**config.mk**
```make
export PLATFORM = asap7
export DESIGN_NAME = seg_scan_display
export DESIGN_NICKNAME = d
export VERILOG_FILES = /design/src/rtl/seg_pkg.sv /design/src/rtl/seg_debounce.sv /design/src/rtl/seg_scan_display.sv
export SDC_FILE = /design/constraint.sdc
export NUM_CORES = 1
export LEC_CHECK = 0
export BUFFER_PORTS_ARGS = -buffer_cell BUFx2_ASAP7_75t_R
export CORE_UTILIZATION = 50
export CORNER = TC
export CTS_BUF_LIST = BUFx4_ASAP7_75t_R BUFx8_ASAP7_75t_R
export DETAILED_ROUTE_END_ITERATION = 7
export PLACE_DENSITY = 0.67
export SETUP_SLACK_MARGIN = 10.0
export SYNTH_ARGS = -nofsm -noshare
export SYNTH_HDL_FRONTEND = slang
export SYNTH_SLANG_ARGS = --single-unit
```
**constraint.sdc**
```tcl
# times in ps, capacitances in fF
create_clock -name clk -period 540 [get_ports clk]
set_input_delay 27 -clock clk [delete_from_list [all_inputs] [get_ports clk]]
set_output_delay 27 -clock clk [all_outputs]
set_load 2 [all_outputs]
```
**src/rtl/seg_pkg.sv**
```systemverilog
// seg_pkg: font table, blank code and debouncer state type shared by the
// seg_scan_display scanner and its button debouncer.
package seg_pkg;
    localparam logic [6:0] FONT [16] = '{
        7'b0000001, 7'b1001111, 7'b0010010, 7'b0000110,
        7'b1001100, 7'b0100100, 7'b0100000, 7'b0001111,
        7'b0000000, 7'b0000100, 7'b0001000, 7'b1100000,
        7'b0110001, 7'b1000010, 7'b0110000, 7'b0111000
    };
    localparam logic [7:0] SEG_BLANK = 8'hFF;
    typedef enum logic [2:0] {IDLE, WAIT_PRESS, PRESSED, HELD, WAIT_RELEASE} deb_state_t;
endpackage

```
**src/rtl/seg_debounce.sv**
```systemverilog
// seg_debounce: 2-FF synchroniser plus debouncer FSM; emits one press pulse
// per accepted press, however long the button is held.
module seg_debounce
    import seg_pkg::*;
#(
    parameter int DEBOUNCE_CYC = 20000
) (
    input  logic clk,
    input  logic rst_n,
    input  logic raw,
    output logic press
);
    localparam int CW = $clog2(DEBOUNCE_CYC);
    // the sample that enters a WAIT state is the first of the DEBOUNCE_CYC
    localparam logic [CW-1:0] LAST = CW'(DEBOUNCE_CYC - 2);

    logic [1:0] sync_ff;
    logic sync;
    logic [CW-1:0] cnt, cnt_n;
    deb_state_t state, state_n;

    assign sync  = sync_ff[1];
    assign press = state == PRESSED;

    always_ff @(posedge clk or negedge rst_n) begin
        if (!rst_n) begin
            sync_ff <= '0;
            state   <= IDLE;
            cnt     <= '0;
        end else begin
            sync_ff <= {sync_ff[0], raw};
            state   <= state_n;
            cnt     <= cnt_n;
        end
    end

    always_comb begin
        state_n = state;
        cnt_n   = '0;
        case (state)
            IDLE:         state_n = sync ? WAIT_PRESS : IDLE;
            WAIT_PRESS: begin
                state_n = !sync ? IDLE : (cnt == LAST) ? PRESSED : WAIT_PRESS;
                cnt_n   = (sync && cnt != LAST) ? cnt + 1'b1 : '0;
            end
            PRESSED:      state_n = HELD;
            HELD:         state_n = sync ? HELD : WAIT_RELEASE;
            WAIT_RELEASE: begin
                state_n = sync ? HELD : (cnt == LAST) ? IDLE : WAIT_RELEASE;
                cnt_n   = (!sync && cnt != LAST) ? cnt + 1'b1 : '0;
            end
            default:      state_n = IDLE;
        endcase
    end
endmodule

```
**src/rtl/seg_scan_display.sv**
```systemverilog
// seg_scan_display: paged, tear-free multiplexed 7-segment scanner with a
// debounced page button. Define SEG_LEADING_ZERO_BLANK_EN to blank leading zeros.
module seg_scan_display
    import seg_pkg::*;
#(
    parameter int NUM_DIGITS   = 4,
    parameter int DATA_W       = 32,
    parameter int SCAN_DIV     = 10000,
    parameter int DEBOUNCE_CYC = 20000,
    localparam int PAGES       = DATA_W / (4 * NUM_DIGITS),
    localparam int PAGE_W      = (PAGES > 1) ? $clog2(PAGES) : 1
) (
    input  logic                  clk,
    input  logic                  rst_n,
    input  logic                  button,
    input  logic                  freeze,
    input  logic [DATA_W-1:0]     data,
    output logic [7:0]            smg,
    output logic [NUM_DIGITS-1:0] sel,
    output logic [PAGE_W-1:0]     page
);
    localparam int CW = $clog2(SCAN_DIV);
    localparam int IW = $clog2(NUM_DIGITS);
    localparam int PW = 4 * NUM_DIGITS;

    logic [CW-1:0] cnt;
    logic [IW-1:0] idx, idx_n;
    logic [DATA_W-1:0] snap, snap_n;
    logic [PAGE_W-1:0] pend, page_n;
    logic [PW-1:0] pw;
    logic [3:0] nib;
    logic [7:0] smg_n;
    logic [NUM_DIGITS-1:0] sel_n;
    logic tick, last, bnd, dp, blank, press;

    seg_debounce #(.DEBOUNCE_CYC(DEBOUNCE_CYC)) u_deb (
        .clk   (clk),
        .rst_n (rst_n),
        .raw   (button),
        .press (press)
    );

    assign tick = cnt == CW'(SCAN_DIV - 1);
    assign last = idx == IW'(NUM_DIGITS - 1);
    assign bnd  = tick && last;

    // outputs are built from the post-tick digit, snapshot and page so sel and smg move together
    always_comb begin
        idx_n  = last ? '0 : idx + 1'b1;
        snap_n = (bnd && !freeze) ? data : snap;
        page_n = bnd ? pend : page;
        pw     = snap_n[int'(page_n) * PW +: PW];
        nib    = pw[4 * int'(idx_n) +: 4];
        dp     = !(PAGES > 1 && int'(page_n) == int'(idx_n));
`ifdef SEG_LEADING_ZERO_BLANK_EN
        blank  = idx_n != '0 && (pw >> (4 * int'(idx_n))) == '0;
`else
        blank  = 1'b0;
`endif
        smg_n  = {blank ? 7'h7F : FONT[nib], dp};
        sel_n  = ~(NUM_DIGITS'(1) << idx_n);
    end

    always_ff @(posedge clk or negedge rst_n) begin
        if (!rst_n) begin
            cnt  <= '0;
            idx  <= '0;
            snap <= '0;
            pend <= '0;
            page <= '0;
            sel  <= '1;
            smg  <= SEG_BLANK;
        end else begin
            cnt <= tick ? '0 : cnt + 1'b1;
            if (tick) begin
                idx  <= idx_n;
                snap <= snap_n;
                page <= page_n;
                sel  <= sel_n;
                smg  <= smg_n;
            end
            if (press && PAGES > 1)
                pend <= (pend == PAGE_W'(PAGES - 1)) ? '0 : pend + 1'b1;
        end
    end
endmodule
```
**Word-level counts from Yosys, hierarchy flattened**

Memory sizes are Yosys's and may differ from the RTL's. A register that Yosys moved wholly into a read port is not among the register bits.
Index checks and enable logic that the tools add are counted.

- Register bits after elaboration: 82
- Bits in read-only memories: 112
- Logic and storage cells: 56
- Memories: 1

- Add/sub/neg operators: 4
- $lt $le $gt $ge: 1
- Equality and inequality tests: 9
- Shift-type cells: 3
- Muxes and demuxes: 17
- Bitwise operators: 2
- Reductions and logical operators: 9

Memories:

| name | words | width | read ports | clocked after memory_dff | write ports | RTL line | RTL |
|---|---|---|---|---|---|---|---|
| (no name shown) | 16 | 7 | 1 | 1 | 0 | seg_scan_display.sv:60 | `smg_n = {blank ? 7'h7F : FONT[nib], dp};` |

Operators by type and width:

| operator | count |
|---|---|
| 32-bit 2-to-1 mux | 1 |
| 32-bit by 6-bit variable part select with 16-bit output | 1 |
| 15-bit 2-to-1 mux | 2 |
| 15-bit case mux with 2 select lines | 1 |
| 16-bit by 5-bit variable part select with 4-bit output | 1 |
| 15-bit by 1-bit adder with 15-bit output, second input constant | 1 |
| 15-bit == test, second input constant | 1 |
| 15-bit inequality test, second input constant | 1 |
| 3-bit case mux with 5 select lines | 1 |
| 14-bit by 1-bit adder with 14-bit output, second input constant | 1 |
| 14-bit == test, second input constant | 1 |
| 14-bit 2-to-1 mux | 1 |
| 7-bit 2-to-1 mux | 2 |
| 3-bit 2-to-1 mux | 4 |
| 3-bit by 2-bit == test with 1-bit output, second input constant | 2 |
| 5-bit greater-or-equal comparator, second input constant | 1 |
| 4-bit NOT with 5-bit output | 1 |
| 1-bit logical AND | 4 |
| 1-bit zero test | 4 |
| 2-bit 2-to-1 mux | 2 |
| 4-bit NOT | 1 |
| 1-bit by 2-bit << shifter with 4-bit output, first input constant | 1 |
| 3-bit by 1-bit == test with 1-bit output, second input constant | 1 |
| 3-bit == test, second input constant | 1 |
| 6 further kinds | 8 |

**Longest topological paths before layout**

Gate-level depths: netlist of the first run.

- Depth in word-level cells: 10
- Mapped depth: 13
- Mapped depth without buffers: 9

**Modules after synthesis**

Synthesis of the first run repeated with hierarchy kept, for this count alone.

- Cell total of the unflattened synthesis: 452
- Area total of the unflattened synthesis: 68.439 um^2

Modules (own cells, without submodules):

| module | instances | cells each | area an instance (um^2) | sequential area each (um^2) |
|---|---|---|---|---|
| seg_scan_display | 1 | 358 | 53.611 | 23.503 |
| seg_debounce | 1 | 94 | 14.828 | 7.582 |

**Worst setup path before layout of the first run**

No wires, ideal clock.

- Kind: register to register
- Start: reg cnt[0]
- End: reg smg[1]
- Arrival: 419.1 ps
- Data required time: 520.9 ps
- Slack: 101.7 ps
- Stages on the path, launching flop included: 13
- Buffers on the path: 3
- Cell sequence: DFFASRHQNx1 > OR4x2 > OR3x1 > BUFx6f > OR3x1 > BUFx6f > AO21x1 > OA221x2 > AND4x2 > BUFx12f > NOR2x2 > AO22x1 > OA31x2

- Cells in the longest elaborated chain, start to end: 7
- Elaborated cells between the ends (all ways): 8
- Those cells by class: 1 x eq/ne; 2 x shift; 2 x mux; 1 x bitwise; 2 x reduce/logical

RTL lines:

| element | RTL line | RTL |
|---|---|---|
| start, declared | seg_scan_display.sv:26 | `logic [CW-1:0] cnt;` |
| start signal, assigned | seg_scan_display.sv:74 | `cnt <= tick ? '0 : cnt + 1'b1;` |
| 14-bit == test (*) | seg_scan_display.sv:43 | `assign tick = cnt == CW'(SCAN_DIV - 1);` |
| 1-bit logical AND | seg_scan_display.sv:45 | `assign bnd = tick && last;` |
| 1-bit logical AND | seg_scan_display.sv:50 | `snap_n = (bnd && !freeze) ? data : snap;` |
| 32-bit 2-to-1 mux | seg_scan_display.sv:50 |  |
| 32-bit by 6-bit variable part select with 16-bit output | seg_scan_display.sv:52 | `pw = snap_n[int'(page_n) * PW +: PW];` |
| 16-bit by 5-bit variable part select with 4-bit output | seg_scan_display.sv:53 | `nib = pw[4 * int'(idx_n) +: 4];` |
| 4-bit NOT with 5-bit output (implied by the code) | seg_scan_display.sv:60 |  |
| end, declared | seg_scan_display.sv:18 | `output logic [7:0] smg,` |

Mark *: on every way between the ends. The rest lies on a longest branch, timed or not.
A chain may end at the register's enable or synchronous reset.

**Final worst setup path of the first run**

- Start: reg cnt[8]
- End: reg smg[7]

Same word-level chain as after synthesis.

==> results of run 1 <==
## metrics by stage
stage | util, % | total power [mW]
global route | 58.89 | 0.2582
global placement | 57.25 | 0.1443
detailed placement | 57.25 | 0.1445
CTS | 58.83 | 0.2509
finish | 58.89 | 0.2489
floorplan | - | 0.1355
## repair_timing
| action | in CTS | in global routing |
|---|---|---|
| hold buffers | 6 | 1 |
| setup endpoints to repair | 0 | 0 |
| hold endpoints to repair | 3 | 1 |
## synthesized netlist by cell type (5+ instances only)
master | number | area [µm²]
AND2x2_ASAP7_75t_R | 13 | 1.137
AND3x1_ASAP7_75t_R | 25 | 2.187
AND4x1_ASAP7_75t_R | 35 | 3.572
AO21x1_ASAP7_75t_R | 30 | 2.624
AOI21x1_ASAP7_75t_R | 8 | 0.9331
BUFx2_ASAP7_75t_R | 17 | 1.239
DFFASRHQNx1_ASAP7_75t_R | 82 | 31.08
INVx1_ASAP7_75t_R | 67 | 2.931
NAND2x1_ASAP7_75t_R | 23 | 2.012
NOR2x1_ASAP7_75t_R | 18 | 1.575
OA21x2_ASAP7_75t_R | 5 | 0.5103
OA31x2_ASAP7_75t_R | 12 | 2.624
OAI21x1_ASAP7_75t_R | 9 | 1.050
OR2x2_ASAP7_75t_R | 15 | 1.312
OR3x1_ASAP7_75t_R | 18 | 1.575
OR4x1_ASAP7_75t_R | 6 | 0.6124
XNOR2x2_ASAP7_75t_R | 5 | 0.8019
XOR2x2_ASAP7_75t_R | 11 | 1.764
## worst paths after layout
check | endpoint | slack, ps | depth (start not counted)
max | smg[7] | 47 | 10
max in group asynchronous | sel[1] | 404 | 2
min in group asynchronous | idx[0] | 11 | 1
min | snap[15] | 4 | 3
max reg2reg | smg[7] | 47 | 10
min reg2reg | u_deb.sync_ff[1] | 48 | 1
## critical path, delay by kind of cell, from the launching register on
| family | cells | cell delay, ps |
|---|---|---|
| xor+xnor | 1 | 31 |
| simple gates | 5 | 227 |
| buf+inv | 1 | 60 |
| compound gates | 3 | 71 |
| flops | 1 | 82 |
## power by group
group | total (mW) | switching, mW | leakage, nW | internal, mW
Sequential | 0.124 | 0.00108 | 14.0 | 0.123
Clock | 0.108 | 0.0618 | 1.91 | 0.0457
Combinational | 0.0171 | 0.0113 | 43.6 | 0.00576
Total | 0.249 | 0.0742 | 59.5 | 0.175
## layer usage
layer  wire [µm]  share of wire (%)  up-vias  global-route usage (%)
M1             -                  -     1710                       -
M5            44                3.7        0                   3.440
M2           461                 38     2511                   19.76
M7             0                  0        -                       0
M3           596                 50      225                   16.90
M6             0                  0        0                       0
M4            98                8.2       40                   1.855
## state kept, by name, indices dropped and copies added, names as in the netlist
signal         flops
idx                2
u_deb.sync_ff      2
cnt               14
u_deb.state        3
pend               1
sel                4
page               1
u_deb.cnt         15
smg                8
snap              32
## placed cells by master (no fill, tap or decap), types with 2 or more instances in the layout
cell | synthesis | layout
NOR2x1_ASAP7_75t_R | 18 | 18
AND4x2_ASAP7_75t_R | 2 | 2
AO22x1_ASAP7_75t_R | 4 | 4
BUFx3_ASAP7_75t_R | 2 | 10
OA221x2_ASAP7_75t_R | 4 | 4
AOI211x1_ASAP7_75t_R | 2 | 2
INVx1_ASAP7_75t_R | 67 | 67
OR4x1_ASAP7_75t_R | 6 | 6
AND2x2_ASAP7_75t_R | 13 | 13
BUFx4_ASAP7_75t_R | 0 | 11
AO21x1_ASAP7_75t_R | 30 | 30
OA31x2_ASAP7_75t_R | 12 | 12
OAI21x1_ASAP7_75t_R | 9 | 9
OR2x2_ASAP7_75t_R | 15 | 15
TIEHIx1_ASAP7_75t_R | 1 | 82
DFFASRHQNx1_ASAP7_75t_R | 82 | 82
AND3x1_ASAP7_75t_R | 25 | 25
XOR2x2_ASAP7_75t_R | 11 | 11
OA22x2_ASAP7_75t_R | 4 | 4
XNOR2x2_ASAP7_75t_R | 5 | 5
AOI21x1_ASAP7_75t_R | 8 | 8
OA33x2_ASAP7_75t_R | 4 | 4
OR3x1_ASAP7_75t_R | 18 | 18
AND2x4_ASAP7_75t_R | 2 | 2
AOI22x1_ASAP7_75t_R | 2 | 2
BUFx2_ASAP7_75t_R | 17 | 55
INVx4_ASAP7_75t_R | 0 | 3
NAND2x1_ASAP7_75t_R | 23 | 23
AND4x1_ASAP7_75t_R | 35 | 35
OA21x2_ASAP7_75t_R | 5 | 5
AOI221x1_ASAP7_75t_R | 2 | 2
## layout make-up
class	instances	area [µm²]
Tap cell	84	2.449
Sequential cell	82	31.08
Tie cell	82	3.587
Multi-Input combinational cell	270	30.11
Inverter	67	2.931
Clock buffer	12	1.298
Fill cell	710	53.63
Clock inverter	4	0.3208
Timing Repair Buffer	66	5.030
## cell families (layout without fill, tap and decap cells)
| family | count (synthesis) | count (layout) | share of synthesized area [%] |
|---|---|---|---|
| other cells | 1 | 82 | 0.06573 |
| fa+ha+maj | 1 | 1 | 0.1972 |
| simple gates | 164 | 164 | 23.47 |
| flops | 82 | 82 | 46.71 |
| buf+inv | 91 | 149 | 7.975 |
| compound gates | 89 | 89 | 17.73 |
| xor+xnor | 16 | 16 | 3.856 |
==> summary by stage, run 1 <==
Run status
The run finished with clean final reports.

Worst setup path
The data required time of the critical path is slightly below 600 ps. The worst setup path is launched from a register. The critical path goes through NOR2x1 -> AND5x1 -> BUFx3 -> AND4x1 -> AO21x1 -> OA22x2 -> AND4x2 -> XNOR2x2 -> AND3x1 -> OA31x2. The largest fanout on the critical path is 26.

The standard cell with the maximum stage delay on the critical path is AND5x1_ASAP7_75t_R. On the worst path, the slowest cell contributes a delay of about 87 ps. The kind of critical path is reg2reg. The startpoint identified for the worst register-to-register timing path is cnt[8]. The arrival time of data at the critical path endpoint is roughly 540 ps. The worst setup path is captured at a register. The most critical setup path has its startpoint at cnt[8].

Die
The area of the placeable core is approximately 130 µm². The die covers between 150 and 200 µm². The initial standard-cell utilization of the core is 51.02%. The height of the die is 13.54 µm. Row generation in the floorplan step produced 42 rows. In this run the horizontal extent of the chip is 13.54 µm. The I/O pin count is slightly below 50.

Routing
After detailed routing, the number of remaining DRC violations is 0. The final route contains approximately 4,500 vias. The total wirelength of the detailed-routed design is ~1200 µm.

The routed wirelength normalized by instance count is 1.801 µm. The number of DRC violations after detailed-routing iteration 0 is between 100 and 150. The number of detailed-routing iterations run before antenna repair is 3. The number of nets still failing antenna checks after routing is 0. The via density per instance is about 6.7.

Clock network
The number of clock sinks is 82. Clock tree synthesis selected as its root buffer the cell BUFx4_ASAP7_75t_R. The clock transition at the registers of the reported paths is 25 ps. The clock tree synthesis step divided the H-tree into 3 levels.

The latest clock arrival within the worst-skew pair is 65 ps. TritonCTS created 9 clock buffers. The clock tree from TritonCTS is done. Post-CTS timing repair inserted 0 buffers for setup.

The post-CTS resize count is 0. The longest clock path from root to sink contains 2 buffers.

Global routing
The largest net degree at the start of global routing is 51. The global-route total usage across every layer is 8.518%. The via count of the first global-routing pass is approximately 4,300. The first global-routing pass estimated ~2000 µm of wire.

For this run the aggregate overflow at the end of global routing stands at 0.

STA
The count of endpoints failing hold in the final timing report is 0. The worst path uses about nine tenths of the clock period. The number of pins exceeding their max-slew limit in the final report is 0. The clock skew is between 4 and 5 ps. The post-route minimum period is around 500 ps. The tightest hold path in the finished design has a slack of about 4.5 ps. After layout, the worst setup slack is roughly 47 ps. The final sum of negative setup slack is 0 ps.

Static timing analysis puts the maximum clock frequency at between 2000 and 2500 MHz. The slew of the pin with the lowest slew margin is 246.4 ps. Setup repair after global routing left no endpoint under its margin. The remaining max-slew budget at the tightest pin is a little under a quarter. Setup violations remaining at the end of the flow were counted as 0.

Finish
The net count reported at finish is between 600 and 700. The area added between synthesis and finish is 15.43%. The final instance area is a little under 80 µm². The number of diodes is 0. The count of non-filler cells in the finished layout is roughly 670.

Of the cells placed in the final design, the portion with a size suffix greater than 1 is between 20 and 30%.

Place
The placement-stage worst setup slack is 52.74 ps. The number of placed instances, taps included, is approximately 640. The count of buffers added on input and output ports is 48. The half-perimeter wire length of the detailed placement result is a little under 900 µm. The placed instances occupy a cell area of 74.68 µm².

The placer congestion estimate is between 0.5 and 0.6.

Synth
The share of the Yosys chip area taken by registers is about 47%. The number of distinct standard cells referenced by the synthesized netlist is 42. The summed instance area of the synthesized netlist is 66.54 µm². The most used flip-flop cell after synthesis is DFFASRHQNx1_ASAP7_75t_R. A synthesized cell averages roughly 0.15 µm². Synthesis produced a netlist whose cell count is around 440. For this run, the number of Yosys warnings is 1. For this run, asynchronously set or reset flops after synthesis account for 100.0%.

The synthesized design contains 82 register bits.

Pwr
Summed over all cells, the static leakage comes to 59.50 nW. Dividing total power by cell area gives a power density of between 3000 and 4000 nW/µm². VDD sags by at most ~0.0013 V.

Flow run
The number of maximum-capacitance constraint violations is 0.

Worst hold path
The start point of the worst hold path is data[15]. The type of the worst min-delay path is in2reg.
Power figures use the tool's default switching activity.
==> inputs of run 2 (changes only) <==
==> constraint.sdc (replaced) <==
# times in ps, capacitances in fF
create_clock -name clk -period 600 [get_ports clk]
set_input_delay 30 -clock clk [delete_from_list [all_inputs] [get_ports clk]]
set_output_delay 30 -clock clk [all_outputs]
set_load 2 [all_outputs]
==> run 2 against run 1 <==
Compared with the run above: setup slack better by 36 ps; via count fell by 1.2%; sequential cell count unchanged; final cell count decreased by 0.90%; sequential share of layout area up 0.24 points; total power shrank 12%; first-iteration DRC count rose by 49%; die area unchanged; clock power decreased by 15%; combinational power fell by 11%; non-clock buffer count down 5.
==> summary by stage, run 2 (same netlist as run 1, synthesis figures left out) <==
Routing
The length of routed wiring on M2 is 462 µm. The number of vias in the routed layout is between 4,000 and 5,000. For this block, the routed nets add up to between 1000 and 1500 µm of wire. Wire segments on M3 add up to ~590 µm in the final route.

In the routed design, unresolved DRC markers number 0. The number of DRC violations after detailed-routing iteration 0 is 170. The routed design uses 97 µm of M4 wire. The number of nets still failing antenna checks after routing is 0. The routed wirelength normalized by instance count is between 1.5 and 2 µm. In the routed layout, each cell is associated on average with a via count of about 6.7. The first detailed-routing pass took 3 iterations.

Worst setup path
The worst setup path is captured at a register. STA classifies the critical path startpoint as a register. The kind of critical path is reg2reg. The data required time of the critical path is approximately 650 ps.

Of all nets on the critical path, the largest fanout is 20. For the worst setup path, the data arrival time is between 500 and 600 ps.

Global routing
For this run, the total global-route usage over all layers was measured as under 10%. The first-pass GRT wire length is 1940 µm. After global routing the overflow that remains totals 0. The via count of the first global-routing pass was about 4,000.

Entering global routing, the biggest net connects 46 pins.

Pwr
IR analysis of the VDD net gives a maximum drop of approximately 0.0012 V. Cell internal power was estimated by the tool at ~0.16 mW. The leakage power figure is roughly 59 nW.

The total power divided by cell area is about 2900 nW/µm². The combinational share of power is ~7%. In this run the power spent charging and discharging nets is roughly 0.063 mW. The part of the total power dissipated in the clock network is a little over two fifths. Registers are responsible for between 50% and 60% of the overall power.

Of the total power, the share spent switching nets is 28.81%.

Clock network
The clock tree from TritonCTS is done. The clock transition at the registers of the reported paths is around 23 ps. The largest buffer count on any clock path is 2.

The root buffer cell chosen for the clock tree is BUFx4_ASAP7_75t_R. For this design, the sink count on the clock tree is 82. The post-CTS setup-driven buffer insertion count is 0.

The latest clock arrival within the worst-skew pair is 64 ps. The post-CTS resize count is 0. The CTS buffer count is 9. CTS built an H-tree with a depth of 3.

STA
The setup violation total in the final timing report is 0. The number of pins exceeding their max-slew limit in the final report is 0. For the pin with the worst max-slew slack, the measured transition is between 150 and 200 ps.

The clock skew is 4.527 ps. For the final routed database, the setup TNS stands at 0 ps. The maximum clock frequency is between 1500 and 2000 MHz. The post-route minimum period is roughly 520 ps. Setup repair after global routing left no endpoint under its margin.

The count of endpoints failing hold in the final timing report is 0. The post-layout worst setup margin is about 80 ps. The worst path uses ~86% of the clock period. The remaining max-slew budget at the tightest pin is about two fifths.

Finish
In the layout the commonest cells are 82 x DFFASRHQNx1_ASAP7_75t_R, 82 x TIEHIx1_ASAP7_75t_R, 67 x INVx1_ASAP7_75t_R, 55 x BUFx2_ASAP7_75t_R, 35 x AND4x1_ASAP7_75t_R. In the final layout, the share of cells above drive strength 1 is ~28%. The number of flip-flops in the largest register is 32. Cells fill between 50% and 60% of the core in the end. The net count of the finished layout is between 600 and 700. The largest registers in the layout are snap: 32 flops, u_deb.cnt: 15 flops, cnt: 14 flops. 0 antenna diodes ended up in the layout. Counting flops per register, the top entry is snap. The area added between synthesis and finish is 14.75%.

Die
The I/O pin count is roughly 50. The floorplan step set the die height to 13.54 µm. The x dimension of the die is 13.54 µm.

The initial standard-cell utilization of the core is 51.02%. The die covers ~180 µm². The area of the placeable core is between 100 and 150 µm². The number of placement rows is 42.

Place
The placer congestion estimate is about 0.55. The half-perimeter wire length of the detailed placement result is slightly below 900 µm. The placement-stage worst setup slack is 94.85 ps. The number of buffers inserted by port buffering is 48.

Flow run
Across the run, the number of max-cap violations was 0.

Worst hold path
The type of the worst min-delay path is in2reg.

Run status
The run finished with clean final reports.
[run 2: worst paths after layout]
kind / slack (ps) / end / cells after the start / start
worst min-delay path: 6 / snap[31] / 4 / data[31]
worst min register to register: 49 / u_deb.sync_ff[1] / 1 / u_deb.sync_ff[0]
worst max-delay path: 82 / smg[7] / 11 / cnt[0]
worst max register to register: 82 / smg[7] / 11 / cnt[0]
min in group asynchronous: 12 / snap[12] / 2 / rst_n
max in group asynchronous: 446 / sel[1] / 3 / rst_n
[run 2: critical path: stages (launching register included)]
cell and delay (ps):
DFFASRHQNx1_ASAP7_75t_R 78, OR4x2_ASAP7_75t_R 61, NOR3x1_ASAP7_75t_R 54, BUFx6f_ASAP7_75t_R 41, BUFx3_ASAP7_75t_R 32, AND4x1_ASAP7_75t_R 34, AO21x1_ASAP7_75t_R 22, OA22x2_ASAP7_75t_R 24
AND4x2_ASAP7_75t_R 58, XNOR2x2_ASAP7_75t_R 31, AND3x1_ASAP7_75t_R 26, OA31x2_ASAP7_75t_R 26
[run 2: cell type report]
cell class / instances / area (µm²)
inverter: 67 / 2.931
multi-input combinational: 270 / 30.11
clock inverter: 3 / 0.1895
clock buffer: 12 / 1.298
sequential: 82 / 31.08
tap: 84 / 2.449
timing repair buffer: 61 / 4.709
fill: 697 / 54.08
tie: 82 / 3.587
[run 2: layer usage]
| metal | vias to the layer above | GRT usage, % | part of all wire, % |
|---|---|---|---|
| M7 | - | 0 | 0 |
| M6 | 0 | 0 | 0 |
| M5 | 0 | 3.232 | 3.6 |
| M4 | 40 | 2.296 | 8.2 |
| M3 | 230 | 16.26 | 49 |
| M2 | 2461 | 19.49 | 39 |
| M1 | 1699 | - | - |
[run 2: power by group through the flow]
stage	clock, mW	sequential [mW]	combinational, mW
global placement	0	0.116	0.0144
detailed placement	0	0.116	0.0144
global route	0.0997	0.112	0.0164
floorplan	0	0.115	0.00652
finish	0.0920	0.112	0.0153
CTS	0.0945	0.112	0.0151
[run 2: metrics by stage]
| step | hold slack, ps | cells | instance area, µm² | total power, mW |
|---|---|---|---|---|
| finish | 6.211 | 661 | 76.36 | 0.2193 |
| global route | 0.7240 | 661 | 76.36 | 0.2281 |
| global placement | 35.57 | 639 | 74.36 | 0.1299 |
| floorplan | 3.332 | 525 | 70.09 | 0.1219 |
| CTS | 1.928 | 660 | 76.28 | 0.2215 |
| detailed placement | 35.55 | 639 | 74.36 | 0.1300 |
[run 2: timing repair]
action,CTS,global route
endpoints found under the hold margin,15,1
endpoints found under the setup margin,0,0
hold buffers,6,1
==> inputs of run 3 (changes only) <==
==> constraint.sdc (replaced) <==
# times in ps, capacitances in fF
create_clock -name clk -period 555 [get_ports clk]
set_input_delay 27.75 -clock clk [delete_from_list [all_inputs] [get_ports clk]]
set_output_delay 27.75 -clock clk [all_outputs]
set_load 2 [all_outputs]
==> run 3 against run 2 <==
Compared with the run above: total power grew 12%; critical endpoint unchanged; register-to-register slack lost 42 ps; clock skew shrank 0.38 ps; via count grew 0.61%; critical path type unchanged.
==> summary by stage, run 3 (same netlist as run 1, synthesis figures left out) <==
Die
The x dimension of the die is about 14 µm. The height of the die is 13.54 µm. The die area is 183.2 µm². The number of placement rows is 42. The initial standard-cell utilization of the core is about half.

The I/O pin count is about 50. The area of the placeable core is approximately 130 µm².

Routing
In this run the remaining antenna-violating nets after routing total 0. Dividing the detail-routed via count by the number of cells gives 6.733. The number of remaining DRC errors is 0.

The routed wirelength normalized by instance count is ~1.8 µm. The total wirelength of the detailed-routed design is between 1000 and 1500 µm. The first routing iteration left ~130 violations. The first detailed-routing pass ran for 3 iterations. For this block, the via count after detailed routing is roughly 4,500.

Clock network
The largest buffer count on any clock path is 2. The root buffer cell is BUFx4_ASAP7_75t_R. At the later pin of the worst-skew pair, clock insertion delay measures around 64 ps.

The number of clock buffers added by TritonCTS is 9. The number of H-tree levels is 3. The hold-fix buffer count after cts is 6.

The clock tree from TritonCTS is done. The post-CTS resize count is 0. The clock drives 82 sinks.

The clock transition at the registers of the reported paths is between 20 and 25 ps. The post-CTS setup-driven buffer insertion count is 0.

Worst hold path
The tightest min-delay check is of the in2reg type.

STA
Setup total negative slack on the finished layout was measured at 0 ps. The number of pins exceeding their max-slew limit in the final report is 0. Across the routed clock network, the largest skew measured is around 4.1 ps. The count of endpoints failing hold in the final timing report is 0. The post-route minimum period is a little over 500 ps. At the pin with the least slew margin, the transition time is 192.0 ps. The portion of the clock cycle consumed by the worst path in the final layout is between 90% and 100%. The maximum clock frequency is between 1500 and 2000 MHz. The setup violation total in the final timing report is 0. Setup repair after global routing left no endpoint under its margin. The remaining max-slew budget at the tightest pin is 40.01%.

Run status
The run finished with clean final reports.

Worst setup path
The largest fanout on the critical path is 26. On the critical path the largest part of the delay comes from simple AND/OR/NAND/NOR gates. The critical path goes through OR4x2 -> NOR3x1 -> BUFx3 -> AND4x1 -> AO21x1 -> OA22x2 -> AND4x2 -> XNOR2x2 -> AND3x1 -> OA31x2.

The kind of capture point of the worst setup path is a register. The critical path buffer and inverter count is 1. The arrival time of data at the critical path endpoint is 560 ps.

The critical path's largest stage delay is 80 ps. The worst setup path is launched from a register. The data required time of the critical path is approximately 600 ps.

The kind of critical path is reg2reg. The standard cell with the maximum stage delay on the critical path is DFFASRHQNx1_ASAP7_75t_R.

Global routing
The sum of overflow across all layers after global routing is 0. Entering global routing, the biggest net connects 46 pins. The via count of the first global-routing pass came to ~4,200. In the global route stage, overall resource usage came out at between 8 and 9%. The first global-routing pass estimated approximately 2000 µm of wire.

Finish
Cells with a size suffix above 1 make up 27.68% of the layout. The final instance area is 76.46 µm². Cells fill between 50% and 60% of the core in the end. The area added between synthesis and finish is 14.90%. In the layout the commonest cells are 82 x DFFASRHQNx1_ASAP7_75t_R, 82 x TIEHIx1_ASAP7_75t_R, 67 x INVx1_ASAP7_75t_R, 55 x BUFx2_ASAP7_75t_R, 35 x AND4x1_ASAP7_75t_R. The register with the most flip-flops in the layout has 32 of them.

The net count reported at finish is just over 600. The register with the highest flop count is snap. The filler cells instantiated in the layout total 730. The storage element area is roughly 31 µm².

The number of diodes is 0. The multi-input combinational cell area is ~30 µm². In the final layout, the registers with the most flip-flops are snap: 32 flops, u_deb.cnt: 15 flops, cnt: 14 flops.

Place
After legalization and detailed placement, the total HPWL measured 866.4 µm. The placer congestion estimate is roughly 0.55. Port buffering added 48 buffers. The cell area after placement is 74.27 µm².

Pwr
The part of the total power dissipated in the clock network is between 40 and 50%. The total net switching power is between 0.06 and 0.07 mW. The combinational share of power is between 6 and 7%. The leakage power figure is around 59 nW.

The sequential fraction of design power is about half. The total power divided by cell area is roughly 3200 nW/µm². Of the total power, the share spent switching nets is about 28%. The overall power after layout is between 0.2 and 0.25 mW.

Cell internal power was estimated by the tool at roughly 0.18 mW. Across the VDD grid, the largest voltage drop is between 0.001 and 0.0015 V.

Flow run
The number of maximum-capacitance constraint violations is 0.
[run 3: final cells by class]
type | instances | area share, %
multi-input cells | 270 | 39.38
well taps | 84 | 3.204
tie cells | 82 | 4.691
flip-flops and latches | 82 | 40.66
inverters | 67 | 3.833
clock inverters | 2 | 0.1716
clock buffers | 13 | 2.021
repair buffers | 62 | 6.045
[run 3: worst reg2reg max path, delay by kind of cell, from the launching register on]
| family | cells | stage delay (ps) |
|---|---|---|
| AOI/OAI and AO/OA | 3 | 73 |
| xor gates and xnor gates | 1 | 34 |
| buffers and inverters | 1 | 63 |
| DFF | 1 | 80 |
| and+or+nand+nor | 5 | 247 |
[run 3: per-layer routing]
metal / track usage [%] / wire length [µm]
M2: 19.47 / 460
M3: 16.44 / 584
M4: 2.053 / 104
M5: 3.301 / 47
M6: 0 / 0
M7: 0 / 0
[run 3: worst paths after layout]
kind | from | to | slack [ps] | cells after the start
max | cnt[0] | smg[7] | 41 | 10
min | data[30] | snap[30] | 4 | 4
max reg2reg | cnt[0] | smg[7] | 41 | 10
min reg2reg | u_deb.sync_ff[0] | u_deb.sync_ff[1] | 47 | 1
max in group asynchronous | rst_n | cnt[3] | 402 | 3
min in group asynchronous | rst_n | snap[12] | 13 | 2
[run 3: power groups by stage]
stage,Sequential [mW],Clock [mW],Combinational (mW)
floorplan,0.125,0,0.00705
global placement,0.125,0,0.0154
detailed placement,0.125,0,0.0154
CTS,0.121,0.110,0.0162
global route,0.121,0.115,0.0177
finish,0.121,0.108,0.0165
[run 3: metrics by stage]
step	instances	hold WS, ps	setup slack, ps
2_1_floorplan	525	1.082	116.7
3_3_place_gp	640	33.28	57.78
3_5_place_dp	640	33.22	49.07
4_1_cts	661	1.254	45.53
5_1_grt	662	2.174	25.02
6_report	662	4.022	40.89
